`config.mk`:
```
export PLATFORM = ihp-sg13g2
export DESIGN_NAME = component_pipe_reg
export DESIGN_NICKNAME = d
export VERILOG_FILES = /design/src/rtl/component_pipe_reg.sv
export SDC_FILE = /design/constraint.sdc
export NUM_CORES = 1
export LEC_CHECK = 0
export BUFFER_PORTS_ARGS = -buffer_cell sg13g2_buf_2
export CORE_AREA = 17 17 86 89
export DETAILED_ROUTE_END_ITERATION = 8
export DIE_AREA = 0 0 103 106
export GPL_ROUTABILITY_DRIVEN = 0
export GPL_TIMING_DRIVEN = 0
export PLACE_DENSITY = 0.6
export SYNTH_ARGS = -nofsm -noshare
export SYNTH_HDL_FRONTEND = slang
export SYNTH_SLANG_ARGS = --single-unit
```
`constraint.sdc`:
```
create_clock -name clk -period 0.8 [get_ports clk]
set_input_delay 0 -clock clk [delete_from_list [all_inputs] [get_ports clk]]
set_output_delay 0 -clock clk [all_outputs]
set_load 0.01 [all_outputs]
```
`src/rtl/component_pipe_reg.sv`:
```
// ---------------------------------------------------------------------------
// component_pipe_reg
//
// Purpose:
//   Parametrised multi-stage pipeline register with a valid/ready handshake
//   on each side. Words move forward into empty stages even while the output
//   is stalled, so bubbles collapse. Full throughput is one word per cycle.
//   Also provides a synchronous flush and a registered occupancy count.
//
// Parameters:
//   WIDTH  data width in bits (>= 1)
//   DEPTH  number of register stages (>= 1)
//   CNT_W  width of the occupancy count, $clog2(DEPTH+1)
//
// Ports:
//   clk        rising-edge clock
//   rst_n      synchronous active-low reset
//   flush      synchronous clear of all stages
//   valid_in   upstream data valid
//   ready_in   block can accept d_in this cycle
//   d_in       upstream data
//   valid_out  output stage (DEPTH-1) holds data
//   ready_out  downstream accepts d_out this cycle
//   d_out      data of the output stage
//   count      number of valid stages, 0..DEPTH
//
// Optional feature (macro COMPONENT_PIPE_REG_DATA_RST_EN):
//   Defined   : data registers reset to zero and are zeroed by flush.
//   Undefined : data registers have no reset and ignore flush; d_out is
//               don't-care while valid_out is 0.
// ---------------------------------------------------------------------------
module component_pipe_reg #(
    parameter int WIDTH = 8,
    parameter int DEPTH = 2,
    parameter int CNT_W = $clog2(DEPTH + 1)
) (
    input  logic             clk,
    input  logic             rst_n,
    input  logic             flush,
    input  logic             valid_in,
    output logic             ready_in,
    input  logic [WIDTH-1:0] d_in,
    output logic             valid_out,
    input  logic             ready_out,
    output logic [WIDTH-1:0] d_out,
    output logic [CNT_W-1:0] count
);

    logic [DEPTH-1:0] vld;
    logic [DEPTH-1:0] adv;
    logic [DEPTH-1:0] up_vld;
    logic [WIDTH-1:0] dat    [DEPTH];
    logic [WIDTH-1:0] up_dat [DEPTH];
    logic             in_xfer;
    logic             out_xfer;

    // A stage may advance when it is empty or when its successor advances.
    // The output stage advances when empty or when downstream is ready.
    always_comb begin
        adv = '0;
        adv[DEPTH-1] = ~vld[DEPTH-1] | ready_out;
        for (int i = DEPTH - 2; i >= 0; i--) begin
            adv[i] = ~vld[i] | adv[i+1];
        end
    end

    // Upstream source of each stage. Stage 0 uses the qualified input
    // transfer so that nothing enters while flush is asserted.
    always_comb begin
        up_vld[0] = in_xfer;
        up_dat[0] = d_in;
        for (int i = 1; i < DEPTH; i++) begin
            up_vld[i] = vld[i-1];
            up_dat[i] = dat[i-1];
        end
    end

    assign ready_in  = adv[0] & ~flush;
    assign in_xfer   = valid_in & ready_in;
    assign out_xfer  = vld[DEPTH-1] & ready_out;
    assign valid_out = vld[DEPTH-1];
    assign d_out     = dat[DEPTH-1];

    // Control state: valid bits and occupancy. Reset wins over flush, and
    // flush wins over transfers. An output transfer during flush is simply
    // consumed since the whole pipe empties anyway.
    always_ff @(posedge clk) begin
        if (!rst_n) begin
            vld   <= '0;
            count <= '0;
        end else if (flush) begin
            vld   <= '0;
            count <= '0;
        end else begin
            for (int i = 0; i < DEPTH; i++) begin
                if (adv[i]) begin
                    vld[i] <= up_vld[i];
                end
            end
            if (in_xfer && !out_xfer) begin
                count <= count + CNT_W'(1);
            end else if (out_xfer && !in_xfer) begin
                count <= count - CNT_W'(1);
            end
        end
    end

`ifdef COMPONENT_PIPE_REG_DATA_RST_EN
    // Data registers with reset and flush clear. A stage loads only when a
    // valid word moves into it, so bubbles never toggle the datapath.
    always_ff @(posedge clk) begin
        if (!rst_n || flush) begin
            for (int i = 0; i < DEPTH; i++) begin
                dat[i] <= '0;
            end
        end else begin
            for (int i = 0; i < DEPTH; i++) begin
                if (adv[i] && up_vld[i]) begin
                    dat[i] <= up_dat[i];
                end
            end
        end
    end
`else
    // Data registers without reset. Loads are suppressed during flush so
    // the datapath is left exactly as it was; only the valid bits clear.
    always_ff @(posedge clk) begin
        for (int i = 0; i < DEPTH; i++) begin
            if (adv[i] && up_vld[i] && !flush) begin
                dat[i] <= up_dat[i];
            end
        end
    end
`endif

endmodule

```
==> results.sh, run 1 <==
export IMPL_status="finished, violations left"
export IMPL_violations="setup timing"
export IMPL_finalPower_mw=2.40
export IMPL_num_nets_final=153
export IMPL_drv_slew=0
export IMPL_p_clk_frac=0.161
export IMPL_ir_worst_vdd_v=0.00585
export IMPL_postLayoutCoreUtil=0.494
export IMPL_first_global_vias=691
export IMPL_clock_sinks=20
export IMPL_synth_yosys_seq_area_share=0.621
export IMPL_power_density_nw_per_um2=1040
export IMPL_cts_root_buf="buf_2"
export IMPL_worstMarginPinSlew_ps=137
export IMPL_swShare=0.170
export IMPL_critPathRequiredTime_ps=880
export IMPL_antenna_left=0
export IMPL_synth_area_per_cell_sq_um=22.6
export IMPL_dp_hpwl_microns=1830
export IMPL_cp_start_kind="flip-flop"
export IMPL_p_seq_frac=0.678
export IMPL_wl_per_cell_microns=18.8
export IMPL_dieArea_sq_um=10900
export IMPL_drt_iter0_markers=51
export IMPL_clockBufferDepth=2
export IMPL_start_util=0.338
export IMPL_grt_pass1_wl_microns=4030
export IMPL_timing_final_ws_setup_ps=-37.6
export IMPL_syn_area_sq_um=1580
export IMPL_synth_cell_types=19
export IMPL_p_switching_mw=0.407
export IMPL_nWellTaps=0
export IMPL_synth_top_area_frac=0.621
export IMPL_grt_usage=0.0354
export IMPL_place_ws_ps=-265
export IMPL_grt_max_degree=9
export IMPL_yosysTopAreaCell="dfrbpq_1"
export IMPL_layout_drive_gt1_share=0.291
export IMPL_drc=0
export IMPL_synth_cells=70
export IMPL_synth_warnings=1
export IMPL_critPathKind="reg -> reg"
export IMPL_htreeDepth=2
export IMPL_cp_arrival_ps=920
export IMPL_total_leakage_power_nw=162
export IMPL_antenna_cells=0
export IMPL_core_area_sq_um=4670
export IMPL_skew_ps=4.02
export IMPL_power_internal_mw=1.99
export IMPL_setup_viol=15
export IMPL_grt_overflow=0
export IMPL_cts_buffers=5
export IMPL_area_growth_pct=46.1
export IMPL_grt_antenna_before_repair=0
export IMPL_dp_cells=114
export IMPL_critPathCaptureType="flip-flop"
export IMPL_die_w_microns=103
export IMPL_rsz0062_at_grt="yes"
export IMPL_relSlewSlack=0.945
export IMPL_fin_crit_sh=1.05
export IMPL_via_per_inst=4.47
export IMPL_fin_crit_ps=838
export IMPL_hold_class="in -> reg"
export IMPL_rows=18
export IMPL_p_comb_frac=0.161
export IMPL_drt_pass1_iterations=4
export IMPL_maxCapViolations=0
export IMPL_drv_fanout=0
export IMPL_routed_wl_microns=2650
export IMPL_ys_ff_latch=20
export IMPL_clk_latency_ps=190
export IMPL_hold_viol_final=0
export IMPL_synth_area_top_cells="dfrbpq_1, mux2_1, buf_1, nor2_1, a21oi_1"
export IMPL_port_buffers=24
export IMPL_fmax_ghz=1.19
export IMPL_die_y_microns=106
export IMPL_ios=25
export IMPL_cts_tree="done"
export IMPL_dr_total_vias=630
export IMPL_final_cell_count_no_fill=141
export IMPL_cp_max_fo=8
export IMPL_path_clk_slew_ps=60
layer usage:
metal   vias to the layer above  GRT usage  routed length (microns)
Metal5                        -          0                        0
Metal4                        0          0                        9
Metal3                        4     0.0603                     1240
Metal2                      265     0.0847                     1400
Metal1                      361          -                        -
per-stage QoR:
| step | hold WS (ps) | instance area (sq um) | TNS [ps] |
|---|---|---|---|
| detailed placement | 177 | 1940 | -3830 |
| CTS | 0.0740 | 2260 | -74.3 |
| global route | 17.5 | 2310 | -889 |
| finish | 30.9 | 2310 | -352 |
| floorplan | 35.3 | 1720 | -513 |
| global placement | 178 | 1940 | -1840 |
layout by cell type (no fill, tap or decap), drive strengths merged, types with 2 or more instances in the layout:
cell and n:
nor2 5, nor3 2, buf 52, dfrbpq 20, inv 3, a21oi 2, dlygate4sd3 9, nor2b 3
mux2 17, tiehi 20, nand2 2
worst max-delay path, cell delays in order (launching register included):
cell and delay [ps]:
dfrbpq_2 210, nand3b_1 120, nand2_1 80, buf_8 90, buf_16 70, mux2_1 150
worst paths after layout:
check,start,endpoint,slack [ps],depth (start not counted)
max reg2reg,vld[0]$_SDFFE_PP0P_,dat[0][3]$_DFFE_PP_,-40,5
min reg2reg,dat[0][8]$_DFFE_PP_,dat[0][8]$_DFFE_PP_,320,1
max,vld[0]$_SDFFE_PP0P_,dat[0][3]$_DFFE_PP_,-40,5
min,rst_n,vld[0]$_SDFFE_PP0P_,30,3
timing repair:
item                                    in CTS  in global routing
gates cloned                                 0                  0
hold buffers                                 8                  1
resized for setup                            6                  4
pin swaps                                    2                  1
setup buffers                                8                  2
endpoints found under the hold margin        8                  1
endpoints found under the setup margin      16                 18
layout make-up:
class	count	area [sq um]
Buffer	9	81.6
Timing Repair Buffer	44	494
Inverter	3	16.3
Sequential cell	20	983
Clock buffer	8	67.1
Fill cell	271	2360
Tie cell	20	145
Multi-Input combinational cell	37	519
power by group through the flow:
stage / combinational (mW) / clock (mW) / sequential, mW
after floorplan: 0.211 / 0 / 1.63
after global placement: 0.340 / 0 / 1.65
after detailed placement: 0.345 / 0 / 1.65
after CTS: 0.391 / 0.403 / 1.63
after global routing: 0.421 / 0.453 / 1.63
final: 0.386 / 0.386 / 1.62
Yosys cell counts:
library cell,instances
and2_1,1
nand2_1,2
nor2b_1,2
dfrbpq_1,20
xnor2_1,1
a21oi_1,2
nor3_2,1
nor2_1,5
nand3b_1,1
nand2b_1,1
inv_1,3
mux2_1,17
xor2_1,1
o21ai_1,1
tiehi,1
nor2b_2,1
buf_1,8
nor3_1,1
buf_4,1
sequential cells by signal (all words and copies together) (netlist names):
signal  cells
vld         2
count       2
dat        16
logic make-up after synthesis:
| logic type | share of synthesized area |
|---|---|
| xor gates and xnor gates | 0.0184 |
| AOI/OAI and AO/OA | 0.0172 |
| buffers and inverters | 0.0563 |
| other | 0.00460 |
| DFF | 0.621 |
| muxes | 0.195 |
| and+or+nand+nor | 0.0874 |
Power figures use the tool's default switching activity.
==> run 2, diff against run 1 <==
--- a/config.mk
+++ b/config.mk
@@ -5,13 +5,14 @@
 export SDC_FILE = /design/constraint.sdc
 export NUM_CORES = 1
 export LEC_CHECK = 0
+export ABC_AREA = 1
 export BUFFER_PORTS_ARGS = -buffer_cell sg13g2_buf_2
-export CORE_AREA = 17 17 86 89
+export CORE_AREA = 17 17 87 90
 export DETAILED_ROUTE_END_ITERATION = 8
-export DIE_AREA = 0 0 103 106
+export DIE_AREA = 0 0 104 107
 export GPL_ROUTABILITY_DRIVEN = 0
 export GPL_TIMING_DRIVEN = 0
-export PLACE_DENSITY = 0.6
+export PLACE_DENSITY = 0.59
 export SYNTH_ARGS = -nofsm -noshare
 export SYNTH_HDL_FRONTEND = slang
 export SYNTH_SLANG_ARGS = --single-unit
==> run 2 against run 1 <==
Against the previous run:
- synthesized area is 3.0% higher
- critical path type unchanged
- highest routed layer unchanged
- flip-flop and latch count did not move
- first-iteration DRC count fell by 45%
- the run still ends with setup timing unresolved
==> results.sh, run 2 <==
export IMPL_status="finished, violations left"
export IMPL_violations="setup timing"
export IMPL_num_nets_final=144
export IMPL_final_fill_count=281
export IMPL_postLayoutCoreUtil=0.471
export IMPL_hold_class="in -> reg"
export IMPL_synth_xor_area_share=0.00893
export IMPL_synth_common_cells="dfrbpq_1, buf_1, mux2_1, mux2_2"
export IMPL_antenna_cells=0
export IMPL_wl_metal3_microns=1140
export IMPL_rows=18
export IMPL_synth_area_top_cells="dfrbpq_1, mux2_2, mux2_1, buf_1, nand3_1"
export IMPL_area_growth_pct=37.2
export IMPL_finalPower_mw=2.52
export IMPL_routed_wl_microns=2600
export IMPL_yosysTopAreaCell="dfrbpq_1"
export IMPL_cp_slowest_cell="dfrbpq_2"
export IMPL_synthMuxAreaShare=0.188
export IMPL_hold_viol_final=0
export IMPL_synthSimpleGateAreaFrac=0.107
export IMPL_drt_pass1_iterations=4
export IMPL_ir_worst_vdd_v=0.00669
export IMPL_drc=0
export IMPL_fmax_ghz=1.13
export IMPL_grt_antenna_before_repair=0
export IMPL_wl_per_cell_microns=19.7
export IMPL_critPathMaxStageDelay_ps=190
export IMPL_layout_drive_gt1_share=0.409
export IMPL_dp_hpwl_microns=1930
export IMPL_path_cells="nand3_1 > nand3_1 > buf_8 > buf_16 > nand2b_2 > nand2_2 > nand2_2 > nand2b_2 > nor2_2"
export IMPL_fin_crit_ps=884
export IMPL_largest_register_ffs=16
export IMPL_start_util=0.343
export IMPL_layout_commonest_cell="buf_2"
export IMPL_cp_max_fo=7
export IMPL_multi_input_area_sq_um=530
export IMPL_grt_overflow=0
export IMPL_ys_ff_latch=20
export IMPL_drt_iter0_markers=28
export IMPL_cts_tree="done"
export IMPL_relSlewSlack=0.942
export IMPL_core_area_sq_um=4740
export IMPL_clockBufferDepth=2
export IMPL_synth_most_common_cell="dfrbpq_1"
export IMPL_fin_crit_sh=1.11
export IMPL_critPathTopFamily="simple AND/OR/NAND/NOR gates"
export IMPL_syn_area_sq_um=1630
export IMPL_total_leakage_power_nw=171
export IMPL_critPathKind="reg -> reg"
export IMPL_top_regs="dat: 16 flops, count: 2 flops, vld: 2 flops"
export IMPL_power_density_nw_per_um2=1130
export IMPL_drv_fanout=0
export IMPL_maxCapViolations=0
export IMPL_top_register="dat"
export IMPL_cp_arrival_ps=960
export IMPL_seqCellArea_sq_um=983
export IMPL_cp_start_kind="flip-flop"
export IMPL_clock_sinks=20
export IMPL_synth_yosys_seq_area_share=0.603
export IMPL_cts_root_buf="buf_4"
export IMPL_holdWs_ps=13.5
export IMPL_rsz0062_at_grt="yes"
export IMPL_grt_max_degree=9
export IMPL_skew_ps=3.84
export IMPL_first_global_vias=669
export IMPL_htreeDepth=2
export IMPL_antenna_left=0
export IMPL_synth_cells=72
export IMPL_critPathRequiredTime_ps=870
export IMPL_ios=25
export IMPL_nWellTaps=0
export IMPL_via_per_inst=4.53
export IMPL_critPathCaptureType="flip-flop"
export IMPL_synth_top_area_frac=0.603
export IMPL_dr_total_vias=598
export IMPL_wl_metal2_microns=1450
export IMPL_synth_comb_area_leader="multiplexers"
export IMPL_clk_latency_ps=190
export IMPL_wl_metal4_microns=6
export IMPL_die_y_microns=107
export IMPL_grt_usage=0.0362
export IMPL_cp_buffers_inverters=2
export IMPL_cts_buffers=5
export IMPL_drv_slew=0
export IMPL_grt_pass1_wl_microns=4150
export IMPL_setup_viol=18
export IMPL_path_clk_slew_ps=40
export IMPL_dieArea_sq_um=11100
export IMPL_synth_cell_types=21
export IMPL_timing_final_ws_setup_ps=-84.0
export IMPL_synth_area_per_cell_sq_um=22.6
export IMPL_layout_common_cells="buf_2, tiehi, dfrbpq_1"
export IMPL_ys_flop_type="dfrbpq_1"
export IMPL_die_w_microns=104
export IMPL_worstMarginPinSlew_ps=145
export IMPL_synth_warnings=1
export IMPL_port_buffers=24
export IMPL_synth_compound_area_frac=0.0201
[run 2: cell count changes in the layout (fill, tap and decap cells not counted), moves of 4 or more]
cell	change
nor2_1	-5
nand3_1	+4
buf_2	-5
mux2_2	+8
mux2_1	-9
dlygate4sd3_1	-8
buf_4	+4
[run 2: routing by layer]
metal	up-vias	track usage	part of all wire
Metal1	348	-	-
Metal2	246	0.0931	0.56
Metal3	4	0.0569	0.44
Metal4	0	0	0.0023
Metal5	-	0	0
[run 2: where the power goes]
group	internal, mW	switching (mW)
clock network	0.272	0.228
logic	0.247	0.134
registers	1.58	0.0549
total	2.10	0.417
[run 2: kinds of logic after synthesis]
group | after synthesis
buffers and inverters | 13
AND/OR/NAND/NOR | 18
flip-flops | 20
XOR/XNOR | 1
other | 1
AO/OA/AOI/OAI | 3
multiplexers | 16
[run 2: area by class of cell]
cell class              instances  area share
multi-input cells              38       0.238
flip-flops and latches         20       0.441
tie cells                      20      0.0651
inverters                       3     0.00976
clock buffers                   8      0.0423
repair buffers                 33       0.157
plain buffers                  10      0.0472
[run 2: timing repair]
action / in CTS / in global routing
setup endpoints to repair: 11 / 20
endpoints found under the hold margin: 0 / 1
setup buffers: 4 / 3
pin swaps: 2 / 1
hold buffers: 0 / 1
gates resized for setup: 7 / 1
[run 2: final timing paths]
| check | start | to | slack, ps | cells after the start |
|---|---|---|---|---|
| max | vld[0]$_SDFFE_PP0P_ | count[0]$_SDFFE_PP0P_ | -80 | 9 |
| min reg2reg | dat[0][2]$_DFFE_PP_ | dat[0][10]$_DFFE_PP_ | 310 | 1 |
| min | d_in[6] | dat[0][6]$_DFFE_PP_ | 10 | 2 |
| max reg2reg | vld[0]$_SDFFE_PP0P_ | count[0]$_SDFFE_PP0P_ | -80 | 9 |
[run 2: through the flow]
stage | cells | TNS [ps] | worst slack, ps | cell area (sq um)
after floorplan | 91 | -37.2 | -18.8 | 1770
after global placement | 115 | -437 | -73.8 | 1980
after detailed placement | 116 | -2970 | -376 | 1990
after CTS | 128 | -357 | -82.6 | 2170
after global routing | 132 | -1840 | -147 | 2230
final | 132 | -617 | -84.0 | 2230
==> run 3, diff against run 2 <==
--- a/config.mk
+++ b/config.mk
@@ -12,7 +12,7 @@
 export DIE_AREA = 0 0 104 107
 export GPL_ROUTABILITY_DRIVEN = 0
 export GPL_TIMING_DRIVEN = 0
-export PLACE_DENSITY = 0.59
+export PLACE_DENSITY = 0.57
 export SYNTH_ARGS = -nofsm -noshare
 export SYNTH_HDL_FRONTEND = slang
 export SYNTH_SLANG_ARGS = --single-unit
==> constraint.sdc (replaced) <==
create_clock -name clk -period 0.9 [get_ports clk]
set_input_delay 0 -clock clk [delete_from_list [all_inputs] [get_ports clk]]
set_output_delay 0 -clock clk [all_outputs]
set_load 0.01 [all_outputs]
==> run 3 against run 2 <==
Against the previous run:
- the run now ends clean
- routed wire length barely moved
- die area did not move
- worst hold slack improved by 5.8 ps
- combinational power fell by 11%
- clock power fell by 22%
- via count fell by 1.3%
- final cell count fell by 3.0%
- design area fell by 2.2%
- sequential share of layout area rose by 0.99 points
- critical endpoint unchanged
- highest routed layer unchanged
==> results.sh, run 3 (synthesis results as in run 2) <==
export IMPL_seqCellArea_sq_um=983
export IMPL_rr_startpoint="vld[1]$_SDFFE_PP0P_"
export IMPL_drv_slew=0
export IMPL_grt_overflow=0
export IMPL_total_leakage_power_nw=171
export IMPL_antenna_left=0
export IMPL_timing_final_ws_setup_ps=9.52
export IMPL_cts_tree="done"
export IMPL_nWellTaps=0
export IMPL_clockBufferDepth=2
export IMPL_die_w_microns=104
export IMPL_antenna_cells=0
export IMPL_htreeDepth=2
export IMPL_fmax_ghz=1.12
export IMPL_final_fill_count=296
export IMPL_start_util=0.343
export IMPL_hold_class="in -> reg"
export IMPL_grt_pass1_wl_microns=3900
export IMPL_first_global_vias=610
export IMPL_r2r_setup_slack_ps=10
export IMPL_drt_pass1_iterations=4
export IMPL_critPathCaptureType="flip-flop"
export IMPL_core_area_sq_um=4740
export IMPL_worstMarginPinSlew_ps=137
export IMPL_p_clk_frac=0.178
export IMPL_setup_viol=0
export IMPL_cp_arrival_ps=960
export IMPL_drc=0
export IMPL_dr_total_vias=590
export IMPL_top_register="dat"
export IMPL_ios=25
export IMPL_critPathRequiredTime_ps=970
export IMPL_reg2reg_depth=9
export IMPL_cp_start_kind="flip-flop"
export IMPL_dp_hpwl_microns=1950
export IMPL_fin_crit_ps=890
export IMPL_port_buffers=24
export IMPL_rsz0062_at_grt="yes"
export IMPL_routed_wl_microns=2600
export IMPL_status="finished clean"
export IMPL_num_nets_final=143
export IMPL_top_regs="dat: 16 flops, count: 2 flops, vld: 2 flops"
export IMPL_swShare=0.163
export IMPL_hp_start="d_in[0]"
export IMPL_skew_ps=2.81
export IMPL_clk_latency_ps=180
export IMPL_grt_max_degree=9
export IMPL_r2r_end="count[0]$_SDFFE_PP0P_"
export IMPL_grt_usage=0.0353
export IMPL_cp_max_fo=6
export IMPL_hold_viol_final=0
export IMPL_p_switching_mw=0.355
export IMPL_cts_buffers=5
export IMPL_multi_input_area_sq_um=530
export IMPL_via_per_inst=4.61
export IMPL_grt_antenna_before_repair=0
export IMPL_die_y_microns=107
export IMPL_critPathKind="reg -> reg"
export IMPL_p_comb_frac=0.155
export IMPL_area_growth_pct=34.2
export IMPL_p_seq_frac=0.667
export IMPL_path_clk_slew_ps=40
export IMPL_drt_iter0_markers=16
export IMPL_whs_endpoint="dat[0][0]$_DFFE_PP_"
export IMPL_layout_drive_gt1_share=0.414
export IMPL_rows=18
export IMPL_drv_fanout=0
export IMPL_largest_register_ffs=16
export IMPL_min_delay_path_depth=2
export IMPL_place_ws_ps=-287
export IMPL_wl_per_cell_microns=20.3
export IMPL_power_internal_mw=1.83
export IMPL_power_density_nw_per_um2=1000
export IMPL_fin_crit_sh=0.989
export IMPL_postLayoutCoreUtil=0.461
export IMPL_ir_worst_vdd_v=0.00296
export IMPL_relSlewSlack=0.945
export IMPL_dieArea_sq_um=11100
export IMPL_layout_common_cells="buf_2, tiehi, dfrbpq_1"
export IMPL_clock_sinks=20
export IMPL_maxCapViolations=0
export IMPL_layout_commonest_cell="buf_2"
export IMPL_cts_root_buf="buf_4"
==> run 3: worst max-delay path, stage by stage (launching register included) <==
cell,delay [ps]
dfrbpq_2,200
nand3_1,50
nand3_1,110
buf_8,110
buf_16,70
nand2b_2,50
nand2_2,60
nand2_2,40
nand2b_2,40
nor2_2,40
==> run 3: what timing repair did <==
item,in CTS,in global routing
setup buffers,2,5
endpoints found under the setup margin,9,4
gates resized for setup,4,4
hold buffers,0,0
pin swaps,1,3
hold endpoints to repair,0,0
==> run 3: power by group through the flow <==
stage               registers, mW  logic [mW]  clock network (mW)
global route                 1.47       0.372               0.448
global placement             1.47       0.317                   0
CTS                          1.46       0.332               0.408
finish                       1.46       0.338               0.389
detailed placement           1.47       0.324                   0
floorplan                    1.45       0.204                   0
==> run 3: through the flow <==
| stage | area (sq um) | TNS [ps] | total power [mW] | hold slack, ps | std cells |
|---|---|---|---|---|---|
| 2_1_floorplan | 1760 | 0 | 1.66 | 125 | 91 |
| 3_3_place_gp | 1980 | 0 | 1.78 | 204 | 115 |
| 3_5_place_dp | 1990 | -2040 | 1.80 | 205 | 116 |
| 4_1_cts | 2090 | 0 | 2.20 | 10.3 | 123 |
| 5_1_grt | 2180 | -183 | 2.29 | 3.92 | 128 |
| 6_report | 2180 | 0 | 2.18 | 19.3 | 128 |
==> run 3: layout make-up <==
cell class,instances,share of cell area
multi-input cells,38,0.243
repair buffers,32,0.152
clock buffers,5,0.0333
inverters,3,0.00998
plain buffers,10,0.0441
flip-flops and latches,20,0.451
tie cells,20,0.0666
==> run 3: routing by layer <==
metal   routed length, microns  up-vias  track usage
Metal5                       0        -            0
Metal2                    1380      242       0.0826
Metal1                       -      342            -
Metal4                      12        0            0
Metal3                    1210        6       0.0615
==> run 3: worst max-delay path by stage <==
stage | from | end | slack, ps | depth (start not counted)
after global placement | vld[1]$_SDFFE_PP0P_ | count[1]$_SDFFE_PP0P_ | 2 | 7
after CTS | vld[0]$_SDFFE_PP0P_ | count[1]$_SDFFE_PP0P_ | 0.2 | 7
final | vld[1]$_SDFFE_PP0P_ | count[0]$_SDFFE_PP0P_ | 10 | 9
after global routing | vld[1]$_SDFFE_PP0P_ | count[0]$_SDFFE_PP0P_ | -40 | 9
after floorplan | vld[1]$_SDFFE_PP0P_ | count[1]$_SDFFE_PP0P_ | 50 | 7
after detailed placement | vld[1]$_SDFFE_PP0P_ | count[1]$_SDFFE_PP0P_ | -290 | 8
